$ cat src/rtl/present_pkg.sv
// present_pkg: shared PRESENT-80 primitives (S-box, pLayer, key updates) and decryptor FSM encoding
package present_pkg;
  localparam int NR_DEFAULT = 31;
  typedef enum logic [1:0] {IDLE, SETUP, DEC, DONE} dec_state_e;
  localparam logic [0:15][3:0] SBOX     = 64'hC56B90AD3EF84712;
  localparam logic [0:15][3:0] INV_SBOX = 64'h5EF8C12DB463079A;
  function automatic logic [63:0] s_layer(input logic [63:0] x);
    logic [63:0] r;
    for (int i = 0; i < 16; i++) r[4*i +: 4] = SBOX[x[4*i +: 4]];
    return r;
  endfunction
  function automatic logic [63:0] inv_s_layer(input logic [63:0] x);
    logic [63:0] r;
    for (int i = 0; i < 16; i++) r[4*i +: 4] = INV_SBOX[x[4*i +: 4]];
    return r;
  endfunction
  // bit i moves to 16*(i%4) + i/4, which is i*16 mod 63 with bit 63 fixed
  function automatic logic [63:0] p_layer(input logic [63:0] x);
    logic [63:0] r;
    for (int i = 0; i < 64; i++) r[(i%4)*16 + i/4] = x[i];
    return r;
  endfunction
  function automatic logic [63:0] inv_p_layer(input logic [63:0] x);
    logic [63:0] r;
    for (int i = 0; i < 64; i++) r[i] = x[(i%4)*16 + i/4];
    return r;
  endfunction
  function automatic logic [79:0] key_fwd(input logic [79:0] k, input logic [4:0] rc);
    logic [79:0] t;
    t = {k[18:0], k[79:19]};
    t[79:76] = SBOX[t[79:76]];
    t[19:15] = t[19:15] ^ rc;
    return t;
  endfunction
  function automatic logic [79:0] key_inv(input logic [79:0] k, input logic [4:0] rc);
    logic [79:0] t;
    t = k;
    t[19:15] = t[19:15] ^ rc;
    t[79:76] = INV_SBOX[t[79:76]];
    return {t[60:0], t[79:61]};
  endfunction
  function automatic logic [63:0] dec_round(input logic [63:0] s, input logic [63:0] rk);
    return inv_s_layer(inv_p_layer(s ^ rk));
  endfunction
endpackage

$ cat src/rtl/present_dec_key.sv
// present_dec_key: key register stepping the PRESENT-80 schedule forward or backward, optional K32 cache
// Ports: CK clock, RN sync active-low reset, i_load load at start, i_fwd forward/inverse select,
//   i_step apply one update, i_commit end of forward schedule, i_key cipher key, i_rc round counter,
//   o_rk current round key (upper 64 bits), o_hit cached K32 available for i_key.
// Build option: PRESENT_DEC_KEYCACHE_EN adds the tag/K32/valid cache.
module present_dec_key
  import present_pkg::*;
(
  input  logic        CK,
  input  logic        RN,
  input  logic        i_load,
  input  logic        i_fwd,
  input  logic        i_step,
  input  logic        i_commit,
  input  logic [79:0] i_key,
  input  logic [4:0]  i_rc,
  output logic [63:0] o_rk,
  output logic        o_hit
);
  logic [79:0] r_key, w_next, w_load;
  assign w_next = i_fwd ? key_fwd(r_key, i_rc) : key_inv(r_key, i_rc);
  assign o_rk = r_key[79:16];
`ifdef PRESENT_DEC_KEYCACHE_EN
  logic [79:0] r_tag, r_k32;
  logic        r_valid;
  assign o_hit = r_valid && (i_key == r_tag);
  assign w_load = o_hit ? r_k32 : i_key;
  // tag is captured at a missing start and only becomes valid once K32 for it is stored
  always_ff @(posedge CK)
    if (!RN) begin
      r_valid <= 1'b0;
      r_tag <= '0;
      r_k32 <= '0;
    end else if (i_load && !o_hit) begin
      r_tag <= i_key;
      r_valid <= 1'b0;
    end else if (i_commit) begin
      r_k32 <= w_next;
      r_valid <= 1'b1;
    end
`else
  logic w_unused;
  assign w_unused = i_commit;
  assign o_hit = 1'b0;
  assign w_load = i_key;
`endif
  always_ff @(posedge CK)
    if (!RN) r_key <= '0;
    else if (i_load) r_key <= w_load;
    else if (i_step) r_key <= w_next;
endmodule

$ cat src/rtl/present_dec.sv
// present_dec: iterative PRESENT-80 decryptor, one round per clock, start/ready handshake
// Ports: CK clock, RN sync active-low reset, start begin (IDLE only), ctext/key sampled on start,
//   ready one-cycle completion pulse, ptext recovered plaintext held until next completion.
// Build option: PRESENT_DEC_KEYCACHE_EN skips the forward schedule when the key repeats.
module present_dec
  import present_pkg::*;
#(
  parameter int NR = NR_DEFAULT
) (
  input  logic        CK,
  input  logic        RN,
  input  logic        start,
  input  logic [63:0] ctext,
  input  logic [79:0] key,
  output logic        ready,
  output logic [63:0] ptext
);
  localparam logic [4:0] RC_LAST = 5'(NR);
  dec_state_e  r_fsm, w_fsm_nxt;
  logic [4:0]  r_rc;
  logic [63:0] r_state, r_ptext, w_rk;
  logic        r_ready, w_load, w_fwd, w_step, w_commit, w_hit;
  present_dec_key u_key (
    .CK      (CK),
    .RN      (RN),
    .i_load  (w_load),
    .i_fwd   (w_fwd),
    .i_step  (w_step),
    .i_commit(w_commit),
    .i_key   (key),
    .i_rc    (r_rc),
    .o_rk    (w_rk),
    .o_hit   (w_hit)
  );
  always_comb begin
    w_fsm_nxt = r_fsm;
    w_load = 1'b0;
    w_fwd = 1'b0;
    w_step = 1'b0;
    w_commit = 1'b0;
    case (r_fsm)
      IDLE: begin
        w_load = start;
        w_fsm_nxt = !start ? IDLE : w_hit ? DEC : SETUP;
      end
      SETUP: begin
        w_fwd = 1'b1;
        w_step = 1'b1;
        w_commit = r_rc == RC_LAST;
        w_fsm_nxt = r_rc == RC_LAST ? DEC : SETUP;
      end
      DEC: begin
        w_step = 1'b1;
        w_fsm_nxt = r_rc == 5'd1 ? DONE : DEC;
      end
      default: w_fsm_nxt = IDLE;
    endcase
  end
  always_ff @(posedge CK)
    if (!RN) begin
      r_fsm <= IDLE;
      r_rc <= '0;
      r_state <= '0;
      r_ptext <= '0;
      r_ready <= 1'b0;
    end else begin
      r_fsm <= w_fsm_nxt;
      r_ready <= r_fsm == DONE;
      if (r_fsm == DONE) r_ptext <= r_state ^ w_rk;
      if (w_load) begin
        r_state <= ctext;
        r_rc <= w_hit ? RC_LAST : 5'd1;
      end
      if (r_fsm == SETUP) r_rc <= r_rc == RC_LAST ? RC_LAST : r_rc + 5'd1;
      if (r_fsm == DEC) begin
        r_state <= dec_round(r_state, w_rk);
        r_rc <= r_rc == 5'd1 ? 5'd1 : r_rc - 5'd1;
      end
    end
  assign ready = r_ready;
  assign ptext = r_ptext;
endmodule
$ cat config.mk
export PLATFORM = ihp-sg13g2
export DESIGN_NAME = present_dec
export DESIGN_NICKNAME = d
export VERILOG_FILES = /design/src/rtl/present_pkg.sv /design/src/rtl/present_dec_key.sv /design/src/rtl/present_dec.sv
export SDC_FILE = /design/constraint.sdc
export NUM_CORES = 1
export LEC_CHECK = 0
export CORE_ASPECT_RATIO = 0.8
export CORE_MARGIN = 20
export CORE_UTILIZATION = 40
export CTS_BUF_LIST = sg13g2_buf_2 sg13g2_buf_4 sg13g2_buf_8
export DETAILED_ROUTE_END_ITERATION = 8
export DONT_BUFFER_PORTS = 1
export REMOVE_ABC_BUFFERS = 1
export SYNTH_ARGS = -nofsm -noshare
export SYNTH_HDL_FRONTEND = slang
export SYNTH_SLANG_ARGS = --single-unit
$ cat constraint.sdc
create_clock -name CK -period 1.1 [get_ports CK]
set_input_delay 0.33 -clock CK [delete_from_list [all_inputs] [get_ports CK]]
set_output_delay 0.33 -clock CK [all_outputs]
set_load 0.02 [all_outputs]
==> impl_metrics.json, run 1 <==
{
  "synth-simple-area-share_pct": 16.1,
  "synth_comb_area_leader": "compound AO/OA/AOI/OAI gates",
  "worstMarginPinSlew_ns": 0.275,
  "hold_violations": 0,
  "clock_sinks": 216,
  "slew_viol_final": 0,
  "syn_area_sq_um": 26300,
  "synthXorXnorAreaFrac_pct": 8.88,
  "fin_crit_sh_pct": 106,
  "worst_setup_path_end_kind": "flop",
  "boundaryPins": 212,
  "cts_tree": "built",
  "cap_violations": 0,
  "initial_core_util_pct": 41.2,
  "start_kind": "flop",
  "cts_buffers": 32,
  "dp.cells": 2164,
  "rows": 59,
  "setup_slack_ns": -0.0621,
  "ant_nets": 0,
  "fmax_mhz": 861,
  "track_usage_pct": 10.7,
  "hpwlAfterDp_microns": 59700,
  "required_ns": 1.24,
  "tap_cells": 0,
  "clk_pin_slew_ns": 0.03,
  "final_cells": 2354,
  "synth-seq-cells": 216,
  "yosysWarnings": 1,
  "grt_max_degree": 140,
  "p_per_area_nw_per_um2": 620,
  "wirelength_microns": 76800,
  "antenna_found_initial": 0,
  "h-tree-depth": 2,
  "grt_pass1_wl_microns": 107000,
  "globalplace.congestion": 0.553,
  "holdBufCountCts": 0,
  "period_minus_slack_ns": 1.16,
  "synth.area.mux_share_pct": 3.39,
  "die-area_sq_um": 88000,
  "worstPathMaxFanout": 6,
  "violations": "setup timing",
  "num_antenna_cells": 0,
  "hold_path.class": "primary input to flop",
  "criticalPathCategory": "flop to flop",
  "rsz0062_at_grt": "yes",
  "vias": 14659,
  "synth_compound_area_share_pct": 21.1,
  "setup_viol": 25,
  "areaGrowthSynthToFinish_pct": 28.0,
  "drive_gt1_share_pct": 17.6,
  "final.setup.tns_ns": -0.359,
  "drt_iter0_drc": 1205,
  "fin_skew_ns": 0.0159,
  "viasPerCell": 6.23,
  "drcViolationCount": 0,
  "drv_fanout": 0,
  "finalNetCount": 2502,
  "whs_ns": 0.155,
  "ys_types": 31,
  "wl_per_cell_microns": 32.6,
  "die_y_microns": 269,
  "clock_path_buffers": 3,
  "dr.pass1.iters": 5,
  "status": "finished, violations left",
  "overflow": 0,
  "worstPathArrival_ns": 1.30,
  "coreArea_sq_um": 63900,
  "syn_inst": 1791,
  "post-route-util_pct": 52.7,
  "ys_seq_area_share_pct": 40.2,
  "relSlewSlack_pct": 89.0,
  "dieWidth_microns": 327,
  "fillCellCount": 3591,
  "ir_worst_vdd_mv": 12.8,
  "cts_root_buffer": "buf_8",
  "power.leakage_nw": 2120,
  "post_synth.cell_area_avg_sq_um": 14.7,
  "io_buffers": 0,
  "clock_latency_ns": 0.29,
  "grt_pass1_vias": 13849
}
what timing repair did:
action                     in CTS  in global routing
setup buffers                  55                106
setup endpoints to repair     152                163
gates resized for setup        63                260
pin swaps                      48                172
worst paths after layout:
kind | cells past startpoint | slack [ns] | startpoint | to
worst max-delay path | 5 | -0.06 | u_key.r_key[65] | r_state[7]
worst min-delay path | 2 | 0.15 | RN | r_state[30]
worst max register to register | 5 | -0.06 | u_key.r_key[65] | r_state[7]
worst min register to register | 2 | 0.35 | u_key.r_key[0] | u_key.r_key[0]
worst max-delay path: stages, from the launching register on:
cell	delay (ns)
dfrbpq_2	0.23
xnor2_1	0.22
nor2_1	0.08
o21ai_1	0.11
nand3_1	0.19
a221oi_1	0.18
per-layer routing:
layer | GRT usage, % | routed length, microns | share of wire, %
Metal5 | 0 | 132 | 0.17
Metal4 | 0.252 | 3950 | 5.1
Metal3 | 18.9 | 36700 | 48
Metal2 | 24.0 | 35900 | 47
registers in the layout, summed over array words and instances, names as in the netlist:
register / flops
r_state: 64
ptext: 64
r_rc: 5
r_fsm: 2
ready: 1
u_key.r_key: 80
report_power, final:
part	switching, mW	internal, mW	total (mW)
registers	0.290	11.1	11.4
clock network	2.13	2.21	4.35
logic	2.63	2.47	5.11
total	5.06	15.8	20.9
kinds of logic (layout without fill, tap and decap cells):
| family | after synthesis | count (layout) |
|---|---|---|
| compound gates | 553 | 553 |
| simple gates | 511 | 511 |
| buf+inv | 300 | 648 |
| flops | 216 | 216 |
| xor+xnor | 161 | 161 |
| mux | 49 | 49 |
| other cells | 1 | 216 |
cells in the mapped netlist:
library cell | n | area share [%]
tiehi | 1 | 0.028
and3_1 | 7 | 0.34
buf_2 | 159 | 5.5
nand3_1 | 41 | 1.4
buf_16 | 1 | 0.17
buf_1 | 60 | 1.7
or2_1 | 6 | 0.21
nor2_2 | 1 | 0.041
a21o_1 | 10 | 0.48
and2_1 | 58 | 2.0
mux2_2 | 1 | 0.076
nor4_1 | 6 | 0.25
xor2_1 | 44 | 2.4
nor4_2 | 1 | 0.083
buf_8 | 12 | 1.1
a22oi_1 | 139 | 5.7
a21oi_1 | 107 | 3.7
nor3_1 | 40 | 1.4
buf_4 | 16 | 0.88
nor2b_1 | 56 | 1.9
a221oi_1 | 44 | 2.4
inv_1 | 52 | 1.1
nand2_1 | 125 | 3.4
nand3b_1 | 5 | 0.24
nand2b_1 | 25 | 0.86
o21ai_1 | 253 | 8.7
nand4_1 | 2 | 0.083
dfrbpq_1 | 216 | 40
mux2_1 | 48 | 3.3
xnor2_1 | 117 | 6.5
nor2_1 | 138 | 3.8
layout make-up:
class                           count  area, sq um  area share, %
Tie cell                          216         1570           4.65
Clock buffer                       33          778           2.31
Sequential cell                   216        10700           31.7
Inverter                           52          283          0.840
Timing Repair Buffer              563         6950           20.6
Multi-Input combinational cell   1274        13400           39.9
through the flow:
step	total power, mW	setup slack [ns]	cell area, sq um
global placement	15.5	-0.208	29700
global route	21.6	-0.171	33700
floorplan	13.9	-4.20	25400
finish	20.9	-0.0621	33700
CTS	20.1	-0.0404	31200
detailed placement	15.6	-0.282	29700
cells in the final DEF, fill, tap and decap left out, drive strengths merged, types with 49 or more instances in the layout:
| master | synthesis | layout |
|---|---|---|
| o21ai | 253 | 253 |
| mux2 | 49 | 49 |
| buf | 248 | 596 |
| a21oi | 107 | 107 |
| dfrbpq | 216 | 216 |
| inv | 52 | 52 |
| xnor2 | 117 | 117 |
| tiehi | 1 | 216 |
| a22oi | 139 | 139 |
| nand2 | 125 | 125 |
| nor2 | 139 | 139 |
| and2 | 58 | 58 |
| nor2b | 56 | 56 |
No activity file was read; power rests on OpenSTA's default activity.
==> run 2, diff against run 1 <==
--- a/config.mk
+++ b/config.mk
@@ -14,4 +14,5 @@
 export REMOVE_ABC_BUFFERS = 1
 export SYNTH_ARGS = -nofsm -noshare
 export SYNTH_HDL_FRONTEND = slang
+export SYNTH_HIERARCHICAL = 1
 export SYNTH_SLANG_ARGS = --single-unit
==> run 2 against run 1 <==
The run still ends with setup timing unresolved. Count of clock-buffer cells in the layout unchanged. Non-clock buffer count down 75. Combinational power up 74%. Synthesized area up 0.88%. Design area up 3.6%. Die area up 0.76%. First-iteration DRC count down 19%. Maximum frequency down 6.3%. Largest power group unchanged. Highest routed layer unchanged.
==> impl_metrics.json, run 2 <==
{
  "ys_seq_area_share_pct": 39.9,
  "violations": "setup timing",
  "drv_fanout": 0,
  "viasPerCell": 6.10,
  "grt_pass1_vias": 14230,
  "synth.top_cells.by_area": "dfrbpq_1 (40%), a21oi_1 (10%), nand2_1 (6.9%), xnor2_1 (6.7%), o21ai_1 (5.7%)",
  "worstPathMaxFanout": 7,
  "hold_path.class": "primary input to flop",
  "synth-seq-cells": 216,
  "post-route-util_pct": 53.5,
  "drt_iter0_drc": 980,
  "grt_max_degree": 57,
  "fmax_mhz": 806,
  "power.leakage_nw": 2160,
  "io_buffers": 0,
  "yosysTopAreaCell": "dfrbpq_1",
  "initial_core_util_pct": 40.7,
  "worst_setup_path_end_kind": "flop",
  "seqPwrFrac_pct": 47.7,
  "syn_inst": 1864,
  "reg2reg_depth": 9,
  "wl_per_cell_microns": 32.4,
  "worstMarginPinSlew_ns": 0.329,
  "cts_tree": "built",
  "dieWidth_microns": 328,
  "period_minus_slack_ns": 1.24,
  "clock_path_buffers": 3,
  "antenna_found_initial": 0,
  "top_register": "u_key/r_key",
  "r2r_end": "r_state[20]",
  "final_cells": 2383,
  "yosysWarnings": 4,
  "fin_crit_sh_pct": 113,
  "finalNetCount": 2527,
  "tap_cells": 0,
  "largest_reg_flops": 80,
  "cts_root_buffer": "buf_8",
  "vias": 14526,
  "r2r-start": "r_fsm[0]",
  "grt_pass1_wl_microns": 109000,
  "areaGrowthSynthToFinish_pct": 31.5,
  "synth_commonest_cells": "a21oi_1 (302), nand2_1 (251), dfrbpq_1 (216)",
  "synth_top_flop_cell": "dfrbpq_1",
  "dp.cells": 2288,
  "status": "finished, violations left",
  "switching_share_pct": 28.4,
  "comb_power_share_pct": 35.1,
  "final_cell_mix": "buf_1 (232), tiehi (216), nand2_1 (202), a21oi_1 (202), dfrbpq_1 (202)",
  "netSwitchingPower_mw": 7.21,
  "clock_latency_ns": 0.29,
  "drive_gt1_share_pct": 22.3,
  "clkPwrFrac_pct": 17.2,
  "globalplace.congestion": 0.535,
  "coreArea_sq_um": 65200,
  "die-area_sq_um": 88700,
  "die_y_microns": 270,
  "h-tree-depth": 2,
  "hold_violations": 0,
  "setup_viol": 153,
  "rsz0062_at_grt": "yes",
  "power.internal_mw": 18.1,
  "clock_sinks": 216,
  "criticalPathCategory": "flop to flop",
  "track_usage_pct": 10.8,
  "totalPowerFinal_mw": 25.4,
  "setup_slack_ns": -0.140,
  "min-delay-start": "key[22]",
  "min_to": "u_key/r_key[22]",
  "post_synth.cell_area_avg_sq_um": 14.2,
  "required_ns": 1.22,
  "final_common_cell": "buf_1",
  "slew_viol_final": 0,
  "hold-path-cell-count": 2,
  "yosysTopAreaCellShare_pct": 39.9,
  "hpwlAfterDp_microns": 61400,
  "cap_violations": 0,
  "drcViolationCount": 0,
  "ir_worst_vdd_mv": 35.4,
  "rows": 60,
  "synth.most_common_cell": "a21oi_1",
  "syn_area_sq_um": 26500,
  "clk_pin_slew_ns": 0.04,
  "ys_types": 39,
  "ant_nets": 0,
  "dr.pass1.iters": 4,
  "final.setup.tns_ns": -10.36,
  "p_per_area_nw_per_um2": 726,
  "fin_skew_ns": 0.0177,
  "relSlewSlack_pct": 86.9,
  "start_kind": "flop",
  "worstPathArrival_ns": 1.36,
  "fillCellCount": 3612,
  "r2r_setup_slack_ns": -0.14,
  "wirelength_microns": 77100,
  "boundaryPins": 212,
  "cts_buffers": 33,
  "overflow": 0
}
## run 2: cell types whose count changed in the layout (fill, tap and decap cells not counted), sizes merged, moves of 19 or more
cell / delta
a21oi: +197
inv: -19
nor2b: -34
a221oi: -22
buf: -75
o21ai: -86
a22oi: -106
nand2: +128
## run 2: layout make-up
type | instances | area (sq um) | area share [%]
multi-input cells | 1395 | 14600 | 41.8
diodes | 1 | 5.44 | 0.0156
clock buffers | 33 | 778 | 2.23
tie cells | 217 | 1570 | 4.51
repair buffers | 488 | 7130 | 20.4
flip-flops and latches | 216 | 10600 | 30.4
inverters | 29 | 191 | 0.546
clock inverters | 4 | 27.2 | 0.0780
## run 2: what timing repair did
| action | CTS | global route |
|---|---|---|
| setup buffers | 42 | 18 |
| endpoints found under the setup margin | 148 | 199 |
| hold buffers | 0 | 0 |
| pin swaps | 73 | 122 |
| gates resized for setup | 146 | 276 |
## run 2: critical path: stages (launching register included)
cell,delay (ns)
dfrbpq_1,0.18
buf_2,0.08
buf_2,0.08
nor3_2,0.14
buf_8,0.14
buf_16,0.08
buf_16,0.07
mux2_1,0.10
nor2_2,0.03
nor3_2,0.16
## run 2: cell families after synthesis
group / Yosys count / share of synthesized area, %
xor+xnor: 168 / 9.19
other cells: 3 / 0.0820
compound gates: 535 / 19.1
mux: 48 / 3.28
buf+inv: 250 / 8.77
simple gates: 644 / 19.7
flops: 216 / 39.9
## run 2: worst max-delay path by stage
stage	cells past startpoint	startpoint	to	slack, ns
4_1_cts	9	r_fsm[0]	r_state[20]	-0.11
6_report	9	r_fsm[0]	r_state[20]	-0.14
3_5_place_dp	8	start	r_state[20]	-0.27
3_3_place_gp	8	start	r_state[20]	-0.29
2_1_floorplan	6	r_fsm[0]	u_key/r_key[17]	-3.54
5_1_grt	9	r_fsm[0]	r_state[20]	-0.21
## run 2: routing by layer
| metal | wire length (microns) | global-route usage [%] | vias to the layer above | share of wire, % |
|---|---|---|---|---|
| Metal5 | 54 | 0 | - | 0.070 |
| Metal4 | 3260 | 0.184 | 8 | 4.2 |
| Metal3 | 36600 | 18.9 | 532 | 47 |
| Metal2 | 37200 | 24.8 | 6751 | 48 |
| Metal1 | - | - | 7235 | - |
## run 2: through the flow
stage	setup WS [ns]	hold WS [ns]	cell area, sq um
2_1_floorplan	-3.54	0.288	25900
3_3_place_gp	-0.288	0.300	30800
3_5_place_dp	-0.270	0.302	30800
4_1_cts	-0.105	0.128	33000
5_1_grt	-0.206	0.122	34900
6_report	-0.140	0.148	34900
## run 2: power by group through the flow
| stage | Sequential, mW | Combinational (mW) | Clock, mW |
|---|---|---|---|
| after floorplan | 12.0 | 4.30 | 0 |
| after global placement | 12.2 | 7.02 | 0 |
| after detailed placement | 12.2 | 7.22 | 0 |
| after CTS | 12.1 | 7.86 | 4.38 |
| after global routing | 12.1 | 9.55 | 4.65 |
| final | 12.1 | 8.89 | 4.37 |
==> run 3, diff against run 2 <==
--- a/config.mk
+++ b/config.mk
@@ -11,6 +11,7 @@
 export CTS_BUF_LIST = sg13g2_buf_2 sg13g2_buf_4 sg13g2_buf_8
 export DETAILED_ROUTE_END_ITERATION = 8
 export DONT_BUFFER_PORTS = 1
+export PLACE_DENSITY_LB_ADDON = 0.12
 export REMOVE_ABC_BUFFERS = 1
 export SYNTH_ARGS = -nofsm -noshare
 export SYNTH_HDL_FRONTEND = slang
==> run 3 against run 2 <==
The flow still finishes with violations (setup timing). Routed wire length is 0.73% higher. Cell count is 3.9% higher. First-iteration DRC count is 20% lower. Register-to-register slack better by 0.04 ns. Global-route usage hardly changed. Total power is 2.7% higher. Utilization is 3.0 points higher. Sequential share of layout area is 1.5 points lower. Combinational power is 7.5% higher. Critical path depth stayed put. Hold slack better by 0.0013 ns. Non-clock buffer count is 97 higher. Largest cell class unchanged. Largest power group unchanged.
==> impl_metrics.json, run 3 (synthesis gave the netlist of run 2 again) <==
{
  "status": "finished, violations left",
  "violations": "setup timing",
  "dr.pass1.iters": 5,
  "h-tree-depth": 2,
  "antenna_found_initial": 0,
  "dieWidth_microns": 328,
  "final_common_cell": "buf_1",
  "worstMarginPinSlew_ns": 0.294,
  "largest_reg_flops": 80,
  "io_buffers": 0,
  "ant_nets": 0,
  "grt_max_degree": 57,
  "rows": 60,
  "worstPathArrival_ns": 1.36,
  "setup_viol": 113,
  "path_cells": "nor2b_2 > nand2b_2 > buf_8 > buf_8 > buf_8 > nor2_1 > a21oi_1 > nand2_1 > a21oi_1",
  "fin_skew_ns": 0.0134,
  "fin_crit_sh_pct": 109,
  "clock_latency_ns": 0.29,
  "relSlewSlack_pct": 88.3,
  "worstPathMaxFanout": 8,
  "areaGrowthSynthToFinish_pct": 38.9,
  "grt_pass1_vias": 14211,
  "worst_setup_path_end_kind": "flop",
  "hold_path.class": "primary input to flop",
  "hold_violations": 0,
  "track_usage_pct": 10.8,
  "clk_pin_slew_ns": 0.04,
  "fmax_mhz": 836,
  "die_y_microns": 270,
  "clock_sinks": 216,
  "grt_pass1_wl_microns": 108000,
  "initial_core_util_pct": 40.7,
  "coreArea_sq_um": 65200,
  "p_per_area_nw_per_um2": 706,
  "pre_cts_ws_ns": -0.241,
  "r2r-start": "r_fsm[0]",
  "clock_path_buffers": 3,
  "totalPowerFinal_mw": 26.0,
  "ir_worst_vdd_mv": 33.3,
  "tap_cells": 0,
  "required_ns": 1.26,
  "cpMostUsedCell": "buf_8",
  "cts_buffers": 32,
  "cts_root_buffer": "buf_8",
  "rsz0062_at_grt": "yes",
  "cp_top_family": "simple AND/OR/NAND/NOR gates",
  "num_antenna_cells": 0,
  "cts_tree": "built",
  "viasPerCell": 5.82,
  "power.leakage_nw": 2060,
  "die-area_sq_um": 88700,
  "min-delay-start": "key[29]",
  "drive_gt1_share_pct": 26.8,
  "wl_per_cell_microns": 31.4,
  "start_kind": "flop",
  "cap_violations": 0,
  "post-route-util_pct": 56.5,
  "cpMaxStageDelayCell": "dfrbpq_2",
  "overflow": 0,
  "slowest_delay_ns": 0.19,
  "drcViolationCount": 0,
  "boundaryPins": 212,
  "globalplace.congestion": 0.524,
  "hpwlAfterDp_microns": 60500,
  "finalNetCount": 2623,
  "worstSetupStartpoint": "r_fsm[0]",
  "fillCellCount": 3610,
  "drv_fanout": 0,
  "period_minus_slack_ns": 1.20,
  "slew_viol_final": 0,
  "final_cell_mix": "buf_1 (295), tiehi (216), nand2_1 (201)",
  "drt_iter0_drc": 784,
  "path_buf_inv": 3,
  "criticalPathCategory": "flop to flop",
  "vias": 14413,
  "top_register": "u_key/r_key",
  "wirelength_microns": 77700,
  "setup_slack_ns": -0.0965
}
run 3: changes by cell type in the layout (fill, tap and decap cells not counted), sizes merged:
| cell | delta |
|---|---|
| buf | +97 |
| antennanp | -1 |
| inv | -4 |
run 3: through the flow:
step / setup TNS, ns / hold slack (ns) / instances / instance area (sq um)
after floorplan: -435.02 / 0.288 / 1857 / 25900
after global placement: -23.22 / 0.300 / 2296 / 30900
after detailed placement: -26.72 / 0.309 / 2297 / 30900
after CTS: -4.86 / 0.122 / 2390 / 33600
after global routing: -15.44 / 0.111 / 2475 / 36900
final: -4.00 / 0.149 / 2475 / 36900
run 3: final timing paths:
path / slack (ns) / cells after the start / end
setup / recovery: -0.1 / 9 / u_key/r_key[10]
hold / removal: 0.15 / 2 / u_key/r_key[29]
setup reg to reg: -0.1 / 9 / u_key/r_key[10]
hold reg to reg: 0.32 / 2 / r_state[9]
run 3: report_power, final:
part	switching [mW]	total (mW)	internal, mW
combinational	4.67	9.56	4.88
clock	2.13	4.34	2.21
sequential	0.563	12.1	11.6
total	7.37	26.0	18.7
run 3: worst reg2reg max path: cells and delay by family, from the launching register on:
kind / cells / stage delay, ns
simple gates: 4 / 0.46
buf+inv: 3 / 0.27
flops: 1 / 0.19
compound gates: 2 / 0.15
run 3: metal layers:
layer / GRT usage (%) / vias to the layer above / wire length (microns)
Metal1: - / 7428 / -
Metal2: 24.4 / 6660 / 38900
Metal3: 19.1 / 315 / 36600
Metal4: 0.131 / 10 / 2190
Metal5: 0 / - / 64
run 3: what timing repair did:
item	CTS	global route
endpoints found under the setup margin	200	201
setup buffers	62	90
resized for setup	209	373
pin swaps	130	163
hold buffers	0	0
endpoints found under the hold margin	0	0
run 3: cell type report:
class                   instances  area [sq um]  share of cell area [%]
tie cells                     217          1570                    4.27
clock buffers                  33           778                    2.11
multi-input cells            1395         15000                    40.6
inverters                      29           203                   0.551
flip-flops and latches        216         10600                    28.9
repair buffers                585          8700                    23.6
